## src/rtl/pe_bus_arbiter.sv

```systemverilog
// Round-robin arbiter for the shared PE bus, with bounded burst lock and 1-cycle registered delivery.
// Optional stall counter port enabled by defining PE_BUS_ARB_STATS_EN.
module pe_bus_arbiter #(
    parameter int unsigned log_num_pe = 3,
    parameter int unsigned data_len   = 16,
    parameter int unsigned burst_max  = 4
) (
    input  logic                                          clk,
    input  logic                                          reset,
    input  logic                                          eoc,
    input  logic [(1 << log_num_pe)*data_len-1:0]         pe_bus_data_out,
    input  logic [(1 << log_num_pe)*(log_num_pe+1)-1:0]   pe_bus_data_out_v,
    output logic [(1 << log_num_pe)-1:0]                  pe_bus_contention,
    output logic [data_len-1:0]                           pe_bus_data_in,
    output logic [(1 << log_num_pe)-1:0]                  pe_bus_data_in_v,
    output logic [log_num_pe-1:0]                         pe_bus_grant_id
`ifdef PE_BUS_ARB_STATS_EN
    ,
    output logic [31:0]                                   pe_bus_stall_cnt
`endif
);

    localparam int unsigned num_pe  = 1 << log_num_pe;
    localparam int unsigned idx_len = log_num_pe + 1;
    localparam int unsigned cnt_w   = $clog2(burst_max + 1);

    typedef logic [log_num_pe-1:0] pe_id_t;
    typedef logic [num_pe-1:0]     pe_vec_t;
    typedef logic [cnt_w-1:0]      cnt_t;
    typedef logic [data_len-1:0]   word_t;
    typedef enum logic [0:0] {IDLE, LOCK} state_t;

    state_t  state;
    pe_id_t  rr_ptr;
    pe_id_t  lock_id;
    cnt_t    burst_cnt;

    pe_vec_t req;
    pe_id_t  dest [num_pe];
    word_t   word [num_pe];
    logic    search_hit;
    pe_id_t  search_id;
    logic    owner_hold;
    logic    grant_v;
    pe_id_t  win_id;
    pe_vec_t grant_oh;

    // Unpack per-PE request, destination and word fields
    always_comb begin
        req = '0;
        for (int i = 0; i < num_pe; i++) begin
            req[i]  = pe_bus_data_out_v[i*idx_len + idx_len - 1];
            dest[i] = pe_bus_data_out_v[i*idx_len +: log_num_pe];
            word[i] = pe_bus_data_out[i*data_len +: data_len];
        end
    end

    // First requester at or above rr_ptr, wrapping through the top PE back to 0
    always_comb begin
        search_hit = 1'b0;
        search_id  = '0;
        for (int k = 0; k < num_pe; k++) begin
            if (!search_hit && req[rr_ptr + pe_id_t'(k)]) begin
                search_hit = 1'b1;
                search_id  = rr_ptr + pe_id_t'(k);
            end
        end
    end

    assign owner_hold = (state == LOCK) && req[lock_id];

    // Same-cycle grant; eoc and reset suppress every grant
    always_comb begin
        grant_v = 1'b0;
        win_id  = lock_id;
        if (reset && !eoc) begin
            if (owner_hold) begin
                grant_v = 1'b1;
                win_id  = lock_id;
            end else if (search_hit) begin
                grant_v = 1'b1;
                win_id  = search_id;
            end
        end
        grant_oh          = grant_v ? (pe_vec_t'(1) << win_id) : '0;
        pe_bus_contention = reset ? (req & ~grant_oh) : '0;
    end

    // Arbiter state and registered delivery
    always_ff @(posedge clk or negedge reset) begin
        if (!reset) begin
            state            <= IDLE;
            rr_ptr           <= '0;
            lock_id          <= '0;
            burst_cnt        <= '0;
            pe_bus_data_in   <= '0;
            pe_bus_data_in_v <= '0;
            pe_bus_grant_id  <= '0;
        end else begin
            if (grant_v) begin
                pe_bus_data_in   <= word[win_id];
                pe_bus_data_in_v <= pe_vec_t'(1) << dest[win_id];
                pe_bus_grant_id  <= win_id;
            end else begin
                pe_bus_data_in_v <= '0;
            end

            if (eoc) begin
                state     <= IDLE;
                rr_ptr    <= '0;
                burst_cnt <= '0;
            end else if (owner_hold) begin
                // Release the lock once the burst budget is spent
                if (burst_cnt + cnt_t'(1) == cnt_t'(burst_max)) begin
                    state     <= IDLE;
                    burst_cnt <= '0;
                end else begin
                    burst_cnt <= burst_cnt + cnt_t'(1);
                end
            end else if (search_hit) begin
                rr_ptr <= search_id + pe_id_t'(1);
                if (burst_max > 1) begin
                    state     <= LOCK;
                    lock_id   <= search_id;
                    burst_cnt <= cnt_t'(1);
                end else begin
                    state     <= IDLE;
                    burst_cnt <= '0;
                end
            end else begin
                state     <= IDLE;
                burst_cnt <= '0;
            end
        end
    end

`ifdef PE_BUS_ARB_STATS_EN
    // Saturating count of cycles in which any requester lost arbitration
    always_ff @(posedge clk or negedge reset) begin
        if (!reset) begin
            pe_bus_stall_cnt <= '0;
        end else if (eoc) begin
            pe_bus_stall_cnt <= '0;
        end else if ((|pe_bus_contention) && (pe_bus_stall_cnt != 32'hFFFF_FFFF)) begin
            pe_bus_stall_cnt <= pe_bus_stall_cnt + 32'd1;
        end
    end
`else
    // Stall counter not built in this configuration
`endif

endmodule
```

## config.mk

```make
export PLATFORM = ihp-sg13g2
export DESIGN_NAME = pe_bus_arbiter
export DESIGN_NICKNAME = d
export VERILOG_FILES = /design/src/rtl/pe_bus_arbiter.sv
export SDC_FILE = /design/constraint.sdc
export NUM_CORES = 1
export LEC_CHECK = 0
export ABC_AREA = 1
export BUFFER_PORTS_ARGS = -buffer_cell sg13g2_buf_2
export CAP_MARGIN = 20
export CORE_AREA = 20 20 188 191
export CTS_CLUSTER_DIAMETER = 200
export DETAILED_ROUTE_END_ITERATION = 10
export DIE_AREA = 0 0 208 211
export PLACE_DENSITY = 0.46
export SLEW_MARGIN = 25
export SYNTH_ARGS = -nofsm -noshare
export SYNTH_HDL_FRONTEND = slang
export SYNTH_SLANG_ARGS = --single-unit
```

## constraint.sdc

```tcl
create_clock -name clk -period 2.2 [get_ports clk]
set_clock_uncertainty 0.1 [all_clocks]
set_input_delay 0.33 -clock clk [delete_from_list [all_inputs] [get_ports clk]]
set_output_delay 0.33 -clock clk [all_outputs]
set_load 0.1 [all_outputs]
```

## After elaboration in Yosys (flattened, before gate mapping)

Cells that the tools add are included.
W data, S select, Z words.

| storage, ports and cells | value |
|---|---|
| register bits | 37 |
| logic and storage cells | 112 |

| operators by class | value |
|---|---|
| add/subtract/negate cells | 9 |
| magnitude comparators | 10 |
| eq/ne operators | 3 |
| shift operators | 2 |
| muxes and demuxes | 59 |
| bitwise logic cells | 3 |
| reductions and logical operators | 19 |

Operators by type and width:

| operator | count |
|---|---|
| $mux W3 | 19 |
| $bmux W16 S3 | 1 |
| $lt A3 B4 Y1 const B | 9 |
| $mux W16 | 2 |
| $bmux W1 S3 | 9 |
| $mux W1 | 24 |
| $mux W8 | 3 |
| $shl A1 B3 Y8 const A | 2 |
| $add A3 B3 Y3 const B | 4 |
| $add A3 B1 Y3 const B | 3 |
| $bmux W3 S3 | 1 |
| $logic_and A1 B1 Y1 | 9 |
| $and A8 B8 Y8 | 1 |
| $logic_not A1 Y1 | 8 |
| $not A8 Y8 | 1 |
| $add A3 B2 Y3 const B | 2 |
| $ge A4 B4 Y1 const B | 1 |
| $not A3 Y4 | 1 |
| $eq A3 B3 Y1 const B | 1 |
| $ne A3 B2 Y1 const B | 1 |
| $ne A2 B2 Y1 const B | 1 |
| $reduce_and A2 Y1 | 1 |
| $reduce_bool A2 Y1 | 1 |

## Logic depth before layout (Yosys ltp)

Gate-level depths: netlist of run 1.

| logic depth | value |
|---|---|
| word-level depth | 33 |
| mapped depth | 28 |
| mapped depth without buffers | 25 |

## Worst setup path before layout of run 1

OpenSTA, ideal clock, no wires.

| timing | value |
|---|---|
| kind | reg2out |
| start point | reg rr_ptr[1] |
| end point | out pe_bus_contention[1] |
| data arrival time | 2,734 ps |
| data required time | 1,770 ps |
| path slack | -964 ps |
| cell stages (with the launch flop) | 22 |
| path buffers | 4 |
| cells stage by stage | dfrbpq_1 buf_8 xnor2_1 a21oi_2 nand2_2 nand2_2 nor3_2 nand3_1 nor2b_2 nand3_1 nand2_1 nand2_2 nand2_2 nand3_1 nand2_2 buf_8 nor2_2 buf_8 buf_4 inv_1 nor2_1 nor3_1 |

| between the ends | value |
|---|---|
| longest elaborated chain between the ends | 32 |
| elaborated cells between the ends (all ways) | 64 |

Ends and longest elaborated chain:

| what | RTL line | RTL |
|---|---|---|
| start: declaration | 34 | `pe_id_t rr_ptr;` |
| start signal: assignment | 121 | `rr_ptr <= search_id + pe_id_t'(1);` |
| branches (longest 28 deep; another with $add A3 B1 Y3) | -- |  |
| $mux W8 * | 85 | `grant_oh = grant_v ? (pe_vec_t'(1) << win_id) : '0;` |
| $not A8 Y8 * | 86 | `pe_bus_contention = reset ? (req & ~grant_oh) : '0;` |
| $and A8 B8 Y8 * | 86 |  |
| $mux W8 * | 86 |  |
| end: declaration | 13 | `output logic [(1 << log_num_pe)-1:0] pe_bus_contention,` |

Mark *: on every way between the ends. The select of a mux whose other input is x is not followed.

## Final worst setup path of run 1

| timing | value |
|---|---|
| start point | reg rr_ptr[0] |
| end point | out pe_bus_contention[1] |

The elaborated chain is that of the path after synthesis.

==> metrics list, run 1 <==
- Utilization of the core after routing: 42.5%
- DRC Markers: 0
- From bottom edge to top edge, the die measures 211 um.
* Post-synthesis sequential area ratio: 26.3%
- Number of max-fanout violations in the final report: 0
* Type of the worst setup path: reg -> out
* Sequential cell area: 0.00182 sq mm
- Clock slew seen by the registers of the worst setup and hold paths: 30 ps
- Worst-margin pin slew: 265 ps
- Post-synth top area cell: sg13g2_dfrbpq_1
* Most frequent cells after synthesis: sg13g2_nand2_1, sg13g2_nand3_1, sg13g2_nor2_1
* Multi-input gate area in the final layout: 0.00482 sq mm
- 198 I/O pins were placed.
- Timing would allow up to 367 MHz.
* Area of the die: 0.0439 sq mm
- Routability Congestion: 0.595
- CP Buf/Inv Count: 10
* Effective utilization at floorplan: 24.8%
- For this run, the leading register cell type out of synthesis is sg13g2_dfrbpq_1.
- Delay of the slowest cell on the worst path: 230 ps
- Dividing total power by cell area gives a power density of 685 mW/mm^2.
- Nets@finish: 1193
* Fraction of the cycle the final worst path needs: 124%
- Type of the most critical hold path: reg -> reg
- After floorplanning, the core was divided into 44 placement rows.
* Final Slew Violations: 0
* Yosys warning total: 1
* Clock buffers created by TritonCTS: 9
* Net count after synthesis: 790
- The final reports fail on negative setup slack.
* Final worst slack: -522 ps
- H-tree levels: 3
- Maximum fanout along the worst path: 6
* Startpoint kind of the worst setup timing path: register
- Synthesized area per cell: 11.0 sq um
* HPWL Detailed: 22000 um
* Seq cells post-synth: 37
- Setup violations remaining at the end of the flow were counted as 34.
- Headroom to the max-slew limit came out at 89.4%.
- Remaining number of nets flagged by the antenna check after routing: 0
* Initial antenna violation count: 0
- Hold Fails Final Rpt: 0
- The run finished, with violations left.
- Via count: 5364
- Global routing used 8.03% of the available tracks.
- Setup repair after global routing could not meet its margin everywhere.
* Cts hold-fix bufs: 0
* Number of well-tap cells placed: 0
* Critical path endpoint category: output port
- Static Leakage: 1.07 uW
* Number of buffer cells added on primary ports: 197
- TritonCTS built the clock tree.
* Area added between synthesis and finish: 71.7%
- Antenna cell count: 0
- Share of cells above drive strength 1: 42.5%
- The netlist uses 30 different library cells.
- Library cell appearing most often on the critical path: sg13g2_nor2_2
- The filler cells instantiated in the layout total 1886.
- From left edge to right edge, the die measures 208 um.
* Clock latency at the later pin of the worst-skew pair: 180 ps
* Core outline area: 0.0279 sq mm
- The largest individual stage delay along the critical path comes from the cell sg13g2_dfrbpq_2.
* Number of global-route vias before repair: 5544
* Worst vdd rail ir drop: 0.0392 V
- OpenSTA, run right after detailed placement, puts the worst setup slack at -489 ps.
* Crit path arrival time: 2290 ps
* Area share of the leading cell type in the synthesized netlist: 26.3%
- Synthesis produced 627 cells.
* CP top delay family: simple AND/OR/NAND/NOR gates
- Worst-case clock buffer depth: 2
- Clock sink count: 37
* Final global-route overflow total: 0
* First-pass GRT wire length: 39000 um
- Most frequent cell after synthesis: sg13g2_nand2_1
- Routed WL: 26700 um
* Critical Path, Cell by Cell: inv_4 > buf_8 > nand2_1 > nand3_1 > nand3_1 > inv_1 > nor2_2 > buf_1 > buf_1 > nand2_1 > nand2_2 > buf_1 > nor2_2 > nand3_1 > buf_2 > nand3_1 > nor2_2 > nor2b_2 > nor2_2 > buf_8 > inv_8 > nor2_2 > nor3_2 > buf_16
* Maximum number of pins on one net before global-route repair: 9
* First DRT Iteration DRCs: 248
* Min Tclk post-route: 2720 ps
* Clk Tree Root Cell: sg13g2_buf_8
- Count of max-cap constraint violations: 0
- Dividing the detail-routed wire length by the instance count gives 25.9 um.
- Ranked by total cell area, the synthesized netlist is headed by sg13g2_dfrbpq_1, sg13g2_nand2_1, sg13g2_nand3_1.
* Via count normalized by instance count: 5.20
- Worst path required time: 1770 ps
* Drt pass-1 iters: 4
* Mapped Area: 0.00690 sq mm
## layout by cell type, fill, tap and decap left out, types with 2 or more instances in the layout
cell	netlist	final
sg13g2_nand3b_1	4	4
sg13g2_inv_4	0	5
sg13g2_a22oi_1	23	23
sg13g2_dfrbpq_1	37	35
sg13g2_a21oi_2	5	15
sg13g2_nand2b_2	1	2
sg13g2_nor2b_2	1	8
sg13g2_inv_2	3	4
sg13g2_nand2b_1	5	4
sg13g2_o21ai_1	20	20
sg13g2_buf_8	7	43
sg13g2_nand3_1	84	84
sg13g2_inv_1	40	36
sg13g2_buf_16	0	15
sg13g2_a21oi_1	33	23
sg13g2_xnor2_1	3	3
sg13g2_buf_2	10	217
sg13g2_buf_4	12	10
sg13g2_nor3_1	15	5
sg13g2_nand4_1	4	4
sg13g2_nand2_1	192	134
sg13g2_nor2b_1	36	29
sg13g2_nor3_2	1	11
sg13g2_buf_1	8	153
sg13g2_nand2_2	17	75
sg13g2_nor2_1	56	31
sg13g2_nor2_2	5	30
sg13g2_dfrbpq_2	0	2
## through the flow
step | TNS [ps] | hold slack [ps] | power [uW] | cells | cell area [sq um]
floorplan | -3370 | 157 | 4580 | 627 | 7090
global placement | -13620 | 167 | 6040 | 947 | 10000
detailed placement | -13700 | 167 | 6020 | 947 | 10000
CTS | -11940 | 175 | 7360 | 1019 | 11100
global route | -20990 | 186 | 8720 | 1031 | 11900
finish | -13110 | 177 | 8120 | 1031 | 11900
## cells by family after synthesis
kind of cell    share of synthesized area [%]
flops                                    26.3
mux                                     0.263
xor+xnor                                0.841
compound gates                           11.8
buf+inv                                  10.5
simple gates                             50.3
## per-layer routing
metal   wire, um  track usage [%]  part of all wire, %  up-vias
Metal1         -                -                    -     2886
Metal5         0                0                    0        -
Metal3     10600             12.1                   40       91
Metal2     15500             20.8                   58     2387
Metal4       603            0.170                  2.3        0
## state kept, by name, indices dropped and copies added (netlist names)
| signal | cells |
|---|---|
| burst_cnt | 3 |
| lock_id | 3 |
| pe_bus_data_in | 16 |
| pe_bus_data_in_v | 8 |
| pe_bus_grant_id | 3 |
| rr_ptr | 3 |
| state | 1 |
## final timing paths
path / startpoint / to / slack (ps) / cells after the start
min: burst_cnt[2] / burst_cnt[2] / 180 / 1
max reg2reg: rr_ptr[0] / rr_ptr[1] / -450 / 31
min in group asynchronous: reset / pe_bus_data_in[4] / 380 / 2
min reg2reg: burst_cnt[2] / burst_cnt[2] / 180 / 1
max in group asynchronous: reset / pe_bus_data_in[13] / 620 / 6
max: rr_ptr[0] / pe_bus_contention[1] / -520 / 24
## repair_timing
action	CTS	global route
pin swaps	49	87
setup endpoints to repair	35	38
gates resized for setup	102	109
setup buffers	76	36
hold endpoints to repair	0	0
## cell type report
cell class | instances | share of cell area (%)
sequential | 37 | 15.3
multi-input combinational | 510 | 40.7
clock inverter | 3 | 0.138
clock buffer | 9 | 1.79
inverter | 43 | 2.37
timing repair buffer | 429 | 39.7
## power by group
group | switching (uW) | internal, uW
combinational | 3330 | 2910
sequential | 95.4 | 1280
clock | 199 | 304
total | 3630 | 4490
(Power assumes the default switching activity.)
==> run 2, diff against run 1 <==
Settings changed: CTS_BUF_LIST set to sg13g2_buf_2.
==> metrics list, run 2 (synthesis gave the netlist of run 1 again) <==
* Outcome: complete, but fails checks (unchanged)
* Failing checks: negative setup slack (unchanged)
- The biggest cell delay along the critical path came to 240 ps (was 230 ps).
- Clk Tree Root Cell: sg13g2_buf_2 (was sg13g2_buf_8)
- CP top delay family: simple AND/OR/NAND/NOR gates (unchanged)
* Effective utilization at floorplan: 24.8% (unchanged)
- Antenna cell count: 0 (unchanged)
* Via count normalized by instance count: 5.23 (was 5.20)
- Number of global-route vias before repair: 5741 (was 5544)
- Headroom to the max-slew limit: 89.6% (was 89.4%)
* Standard-cell row count: 44 (unchanged)
- Area added between synthesis and finish: 69.3% (was 71.7%)
- Die Width: 208 um (unchanged)
- Maximum number of pins on one net before global-route repair: 9 (unchanged)
- H-tree levels: 3 (unchanged)
- The tap cell count came to 0 (unchanged).
* CP Buf/Inv Count: 5 (was 10)
- Fraction of the cycle the final worst path needs: 130% (was 124%)
- The register with the most flip-flops is pe_bus_data_in (unchanged).
- Sequential cell area: 0.00182 sq mm (unchanged)
- The shortest period the worst path allows is 2860 ps (was 2720 ps).
- The classification of the worst-slack hold path is in -> reg (was reg -> reg).
- The total wirelength of the detailed-routed design came to 27000 um (was 26700 um).
- Hold path start: eoc (was burst_cnt[2])
- Flip-flop count of the largest register after layout: 16 (unchanged)
- Worst path required time: 1770 ps (about the same)
* Final global-route overflow total: 0 (unchanged)
- Core outline area: 0.0279 sq mm (unchanged)
- Multi-input gate area in the final layout: 0.00477 sq mm (was 0.00482 sq mm)
- Number of buffer cells added on primary ports: 197 (unchanged)
* DR WL/cell: 25.7 um (was 25.9 um)
- The pre-CTS setup slack is -489 ps (unchanged).
- The cell repeated most along the worst path is sg13g2_nand2_2 (was sg13g2_nor2_2).
- Crit path arrival time: 2430 ps (was 2290 ps)
* Clock latency at the later pin of the worst-skew pair: 270 ps (was 180 ps)
- Via count: 5501 (was 5364)
- Highest-count cells in the layout ignoring fill and taps: sg13g2_buf_2, sg13g2_buf_1, sg13g2_nand2_1 (unchanged).
- The commonest non-fill, non-tap cell in the layout was sg13g2_buf_2 (unchanged).
- Clock sink count: 37 (unchanged)
- The worst hold slack across all endpoints came to 164 ps (was 177 ps).
* Count of max-cap constraint violations: 0 (unchanged)
- HPWL Detailed: 22000 um (unchanged)
* Reg-to-reg critical path endpoint: pe_bus_data_in[0] (was rr_ptr[1])
* Final worst slack: -655 ps (was -522 ps)
- Number of placed instances, taps included: 947 (unchanged)
* Nets@finish: 1213 (was 1193)
- The max-fanout violation count was 0 (unchanged).
- The endpoint of the worst hold-timing path was lock_id[0] (was burst_cnt[2]).
- Final Slew Violations: 0 (unchanged)
* Total of endpoints with negative setup slack in the final report: 34 (unchanged)
* Length in cells of the worst reg-to-reg path: 26 (was 31)
- The clock tree from TritonCTS was built (unchanged).
* Die height: 211 um (unchanged)
- The clock input transition at the sequential cells of the worst setup and hold paths was 70 ps (was 30 ps).
- First DRT Iteration DRCs: 305 (was 248)
- Area of the die: 0.0439 sq mm (unchanged)
- Worst-case clock buffer depth: 2 (unchanged)
* Drt pass-1 iters: 4 (unchanged)
- The number of stages on the worst hold path came to 2 (was 1).
* Slowest stage cell on the critical path: sg13g2_dfrbpq_2 (unchanged)
- Startpoint kind of the worst setup timing path: register (unchanged)
- The proportion of layout cells with a drive suffix above 1 is 40.3% (was 42.5%).
- The minimum setup slack among reg-to-reg paths came to -490 ps (was -450 ps).
* Maximum fanout along the worst path: 7 (was 6)
- The element type at the critical path end is an output port (unchanged).
* Cts hold-fix bufs: 0 (unchanged)
* Power density of the placed cells: 655 mW/mm^2 (was 685 mW/mm^2)
- Largest registers: pe_bus_data_in x16, pe_bus_data_in_v x8 (unchanged).
- The highest ir drop seen on vdd came to 0.0362 V (was 0.0392 V).
- Initial antenna violation count: 0 (unchanged)
* Hold Fails Final Rpt: 0 (unchanged)
- Type of the worst setup path: reg -> out (unchanged)
* Setup repair after global routing missed its margin: yes (unchanged)
- The routability congestion estimate is 0.595 (unchanged).
- The critical register-to-register path startpoint is rr_ptr[0] (unchanged).
* Overall Power: 7650 uW (was 8120 uW)
- Total global routing track utilization: 8.22% (was 8.03%)
- Number of standard cells in the final layout excluding fillers: 1051 (was 1031)
- First-pass GRT wire length: 40100 um (was 39000 um)
- Static Leakage: 1.07 uW (about the same)
* Clock buffers created by TritonCTS: 9 (unchanged)
* Ports: 198 (unchanged)
- The number of filler instances in the final layout is 1901 (was 1886).
* Worst-margin pin slew: 262 ps (was 265 ps)
- Critical Path, Cell by Cell: xnor2_1 > buf_1 > buf_1 > a21oi_2 > nand2_2 > nand2_2 > nor3_2 > nand3_1 > nor2b_2 > buf_1 > nand3_1 > nand2_1 > nand2_2 > nand2_2 > nand3_1 > nand2_2 > buf_2 > nand2_2 > nor2_2 > nor3_2 > buf_16 (was inv_4 > buf_8 > nand2_1 > nand3_1 > nand3_1 > inv_1 > nor2_2 > buf_1 > buf_1 > nand2_1 > nand2_2 > buf_1 > nor2_2 > nand3_1 > buf_2 > nand3_1 > nor2_2 > nor2b_2 > nor2_2 > buf_8 > inv_8 > nor2_2 > nor3_2 > buf_16)
* Fmax achieved: 350 MHz (was 367 MHz)
* DRC Markers: 0 (unchanged)
- The summed negative setup slack over all endpoints is -15390 ps (was -13110 ps).
- Remaining number of nets flagged by the antenna check after routing: 0 (unchanged)
[run 2: changes by cell type in the layout (fill, tap and decap cells not counted), sizes merged]
cell | before | now
buf | 438 | 458
[run 2: how the worst max path moves through the flow]
| stage | end | cells after the start | startpoint | slack, ps |
|---|---|---|---|---|
| after floorplan | pe_bus_contention[1] | 21 | rr_ptr[1] | -520 |
| after global placement | pe_bus_data_in[0] | 25 | rr_ptr[0] | -520 |
| after detailed placement | pe_bus_data_in[0] | 24 | pe_bus_data_out_v[27] | -490 |
| after CTS | pe_bus_contention[5] | 20 | rr_ptr[1] | -580 |
| after global routing | pe_bus_contention[1] | 24 | rr_ptr[0] | -890 |
| final | pe_bus_contention[7] | 21 | rr_ptr[1] | -660 |
[run 2: layout make-up]
type,count,share of cell area [%]
inverter,43,2.39
sequential,37,15.5
clock buffer,9,0.699
multi-input combinational,510,40.8
clock inverter,3,0.140
timing repair buffer,449,40.4
[run 2: report_power, final]
part           internal (uW)  switching (uW)
Combinational           2750            3290
Sequential              1270            95.9
Clock                   84.6             166
Total                   4100            3550
[run 2: worst reg2reg max path, stage delays in order, from the launching register on]
cell,delay [ps]
sg13g2_dfrbpq_2,250
sg13g2_buf_1,100
sg13g2_xnor2_1,110
sg13g2_buf_8,110
sg13g2_buf_1,80
sg13g2_nand2_2,50
sg13g2_nand2_2,40
sg13g2_nor2_2,40
sg13g2_nor2_2,50
sg13g2_nand3_1,110
sg13g2_nor3_2,110
sg13g2_nand3_1,130
sg13g2_buf_1,100
sg13g2_nand3_1,80
sg13g2_buf_1,90
sg13g2_nand4_1,130
sg13g2_nand2_2,80
sg13g2_buf_2,90
sg13g2_buf_8,70
sg13g2_buf_8,70
sg13g2_a21oi_2,40
sg13g2_buf_2,100
sg13g2_buf_2,80
sg13g2_a22oi_1,80
sg13g2_nand3_1,170
sg13g2_nand2_1,60
sg13g2_nand2_1,40
[run 2: per-stage QoR]
stage	area, sq um	util, %
final	11700	41.9
after global routing	11700	41.9
after CTS	11200	40.3
after detailed placement	10000	36.0
after global placement	10000	36.0
after floorplan	7090	-
[run 2: routing by layer]
| metal | global-route usage, % | wire [um] | vias up |
|---|---|---|---|
| Metal1 | - | - | 2922 |
| Metal2 | 21.2 | 15300 | 2469 |
| Metal3 | 12.3 | 10800 | 110 |
| Metal4 | 0.299 | 907 | 0 |
| Metal5 | 0 | 0 | - |
[run 2: timing repair]
action / 4_1_cts / 5_1_grt
setup buffers: 111 / 47
endpoints found under the setup margin: 35 / 43
endpoints found under the hold margin: 0 / 0
pin swaps: 57 / 67
gates resized for setup: 92 / 93
==> run 3, diff against run 2 <==
Settings changed: CORE_AREA 20 20 188 191 to 20 20 145 148, DIE_AREA 0 0 208 211 to 0 0 165 168, PLACE_DENSITY 0.46 to 0.77.
==> metrics list, run 3 (synthesis gave the netlist of run 1 again) <==
- Antenna cell count: 0 (unchanged)
* Clk Tree Root Cell: sg13g2_buf_2 (unchanged)
- The clock tree from TritonCTS was built (unchanged).
- Hold Fails Final Rpt: 0 (unchanged)
- Count of max-cap constraint violations: 0 (unchanged)
- Number of placed instances, taps included: 922 (was 947)
* Effective utilization at floorplan: 44.3% (was 24.8%)
- The core outline area is 0.0156 sq mm (was 0.0279 sq mm).
* Number of max-fanout violations in the final report: 0 (unchanged)
* Critical path endpoint category: output port (unchanged)
- Final Slew Violations: 0 (unchanged)
* Critical Path, Cell by Cell: xor2_1 > buf_2 > nand2_1 > nand2_1 > nor2_1 > nor2_2 > nand3_1 > nor3_2 > nand3_1 > a21oi_2 > nor2_2 > nand2_2 > nand3_1 > nand2_2 > nor2_2 > inv_4 > nor2_2 > nor3_2 > buf_16 (was xnor2_1 > buf_1 > buf_1 > a21oi_2 > nand2_2 > nand2_2 > nor3_2 > nand3_1 > nor2b_2 > buf_1 > nand3_1 > nand2_1 > nand2_2 > nand2_2 > nand3_1 > nand2_2 > buf_2 > nand2_2 > nor2_2 > nor3_2 > buf_16)
* Routed WL: 26500 um (was 27000 um)
- Reg-to-reg critical path endpoint: pe_bus_data_in[3] (was pe_bus_data_in[0])
- The number of H-tree levels came to 3 (unchanged).
- Power density of the placed cells: 663 mW/mm^2 (was 655 mW/mm^2)
- HPWL Detailed: 20700 um (was 22000 um)
- The routability congestion estimate is 0.654 (was 0.595).
- Clock buffers created by TritonCTS: 9 (unchanged)
* CP Buf/Inv Count: 3 (was 5)
- The proportion of layout cells with a drive suffix above 1 was 39.2% (was 40.3%).
- Area of the die: 0.0277 sq mm (was 0.0439 sq mm)
- Clock sink count: 37 (unchanged)
- Relative contribution of the clock network to total power: 3.4% (was 3.3%)
- Min Tclk post-route: 2770 ps (was 2860 ps)
- The I/O pin total was 198 (unchanged).
- Setup repair after global routing missed its margin: yes (unchanged).
- Maximum fanout along the worst path: 7 (unchanged)
* Setup TNS: -15760 ps (was -15390 ps)
- Total global routing track utilization: 12.0% (was 8.22%)
* RR Startpoint: rr_ptr[0] (unchanged)
- Flip-flop count of the largest register after layout: 16 (unchanged)
* Via count: 5863 (was 5501)
- Reg-to-reg slack, setup: -510 ps (was -490 ps)
- Highest-count cells in the layout ignoring fill and taps: sg13g2_buf_2, sg13g2_nand2_1, sg13g2_buf_1 (was sg13g2_buf_2, sg13g2_buf_1, sg13g2_nand2_1)
- The part of the power in combinational logic is 77.8% (was 78.9%).
- Internal power: 3790 uW (was 4100 uW)
- Number of well-tap cells placed: 0 (unchanged)
* Length in cells of the worst reg-to-reg path: 25 (was 26)
- The ratio of routed vias to standard cells is 6.00 (was 5.23).
- Type of the worst setup path: reg -> out (unchanged)
- Die height: 168 um (was 211 um)
* Top register by number of flip-flops: pe_bus_data_in (unchanged)
- The share of the cycle needed by the critical path after routing came to 126% (was 130%).
* Switching share of power: 48.3% (was 46.4%)
* Failing checks: negative setup slack (unchanged)
- The number of detailed-route iterations in the first pass came to 5 (was 4).
- The leakage component of the power came to 0.385 uW (was 1.07 uW).
- Type of the most critical hold path: in -> async (was in -> reg)
- The post-route non-filler standard cell count came to 977 (was 1051).
- The required time at the worst-slack endpoint was 1770 ps (about the same).
- Worst-case clock buffer depth: 2 (unchanged)
* First DRT Iteration DRCs: 538 (was 305)
- The die boundary width was 165 um (was 208 um).
- The total power draw is 7320 uW (was 7650 uW).
* Delay of the slowest cell on the worst path: 260 ps (was 240 ps)
- The final worst slack is -571 ps (was -655 ps).
* Standard-cell row count: 33 (was 44)
* Number of buffer cells added on primary ports: 197 (unchanged)
- The total number of nets in the final design came to 1139 (was 1213).
- Worst vdd rail ir drop: 0.0145 V (was 0.0362 V)
- Outcome: complete, but fails checks (unchanged)
* DR WL/cell: 27.1 um (was 25.7 um)
- The remaining antenna violation count after routing came to 0 (unchanged).
* Maximum number of pins on one net before global-route repair: 9 (unchanged)
* Number of global-route vias before repair: 5514 (was 5741)
- CP top delay family: simple AND/OR/NAND/NOR gates (unchanged)
* Final global-route overflow total: 0 (unchanged)
- The insertion delay to the later sink of the worst-skew pair is 260 ps (was 270 ps).
* Clock slew seen by the registers of the worst setup and hold paths: 80 ps (was 70 ps)
- Fmax achieved: 361 MHz (was 350 MHz)
- DRC Markers: 0 (unchanged)
* Initial antenna violation count: 0 (unchanged)
- Most common library cell in the layout ignoring fill and taps: sg13g2_buf_2 (unchanged)
- The first-pass GRT wire length came to 37400 um (was 40100 um).
* Worst-margin pin slew: 284 ps (was 262 ps)
- The pre-CTS setup slack was -437 ps (was -489 ps).
- The critical path's slowest cell was sg13g2_dfrbpq_2 (unchanged).
* Min Hold Slack: 166 ps (was 164 ps)
* Headroom to the max-slew limit: 88.7% (was 89.6%)
* Relative contribution of sequential cells to total power: 18.7% (was 17.8%)
* Total of endpoints with negative setup slack in the final report: 33 (was 34)
- Switching power of the nets: 3530 uW (was 3550 uW)
- Area added between synthesis and finish: 60.0% (was 69.3%)
- Crit path arrival time: 2340 ps (was 2430 ps)
* Library cell appearing most often on the critical path: sg13g2_nor2_2 (was sg13g2_nand2_2)
- Largest registers: pe_bus_data_in x16, pe_bus_data_in_v x8 (unchanged)
* Startpoint kind of the worst setup timing path: register (unchanged)
==> run 3: changes by cell type in the layout (fill, tap and decap cells not counted), sizes merged <==
| cell | delta |
|---|---|
| buf | -74 |
==> run 3: layout make-up <==
type,instances,area (sq um)
clock buffers,9,81.6
inverters,43,279
fillers,740,4520
repair buffers,375,4150
multi-input cells,510,4700
clock inverters,3,16.3
flip-flops and latches,37,1820
==> run 3: worst max-delay path by stage <==
| stage | depth (start not counted) | end | slack [ps] | start |
|---|---|---|---|---|
| 2_1_floorplan | 21 | pe_bus_contention[1] | -520 | rr_ptr[1] |
| 3_3_place_gp | 21 | pe_bus_data_in[0] | -330 | rr_ptr[0] |
| 3_5_place_dp | 22 | pe_bus_data_in_v[7] | -440 | rr_ptr[0] |
| 4_1_cts | 19 | pe_bus_contention[4] | -470 | rr_ptr[0] |
| 5_1_grt | 20 | pe_bus_contention[1] | -770 | rr_ptr[0] |
| 6_report | 19 | pe_bus_contention[0] | -570 | rr_ptr[0] |
==> run 3: power groups by stage <==
stage               clock [uW]  combinational [uW]  sequential, uW
floorplan                    0                2590            1990
global placement             0                4320            1370
detailed placement           0                4460            1380
CTS                        250                4980            1370
global route               289                6050            1390
finish                     252                5700            1370
==> run 3: per-layer routing <==
metal | share of wire (%) | routed length, um | track usage (%) | vias up
Metal5 | 0.25 | 67 | 0 | -
Metal4 | 11 | 2880 | 0.643 | 12
Metal3 | 39 | 10400 | 17.5 | 402
Metal2 | 50 | 13200 | 31.1 | 2682
Metal1 | - | - | - | 2767
==> run 3: repair_timing <==
| item | CTS | global route |
|---|---|---|
| gates resized for setup | 59 | 84 |
| pin swaps | 48 | 50 |
| setup buffers | 59 | 23 |
| hold buffers | 0 | 0 |
| endpoints found under the setup margin | 33 | 36 |
==> run 3: stage by stage <==
step                instance area (sq um)  util, %
finish                              11000     70.9
global placement                     9760     62.7
floorplan                            7090        -
detailed placement                   9760     62.7
global route                        11000     70.9
CTS                                 10500     67.2
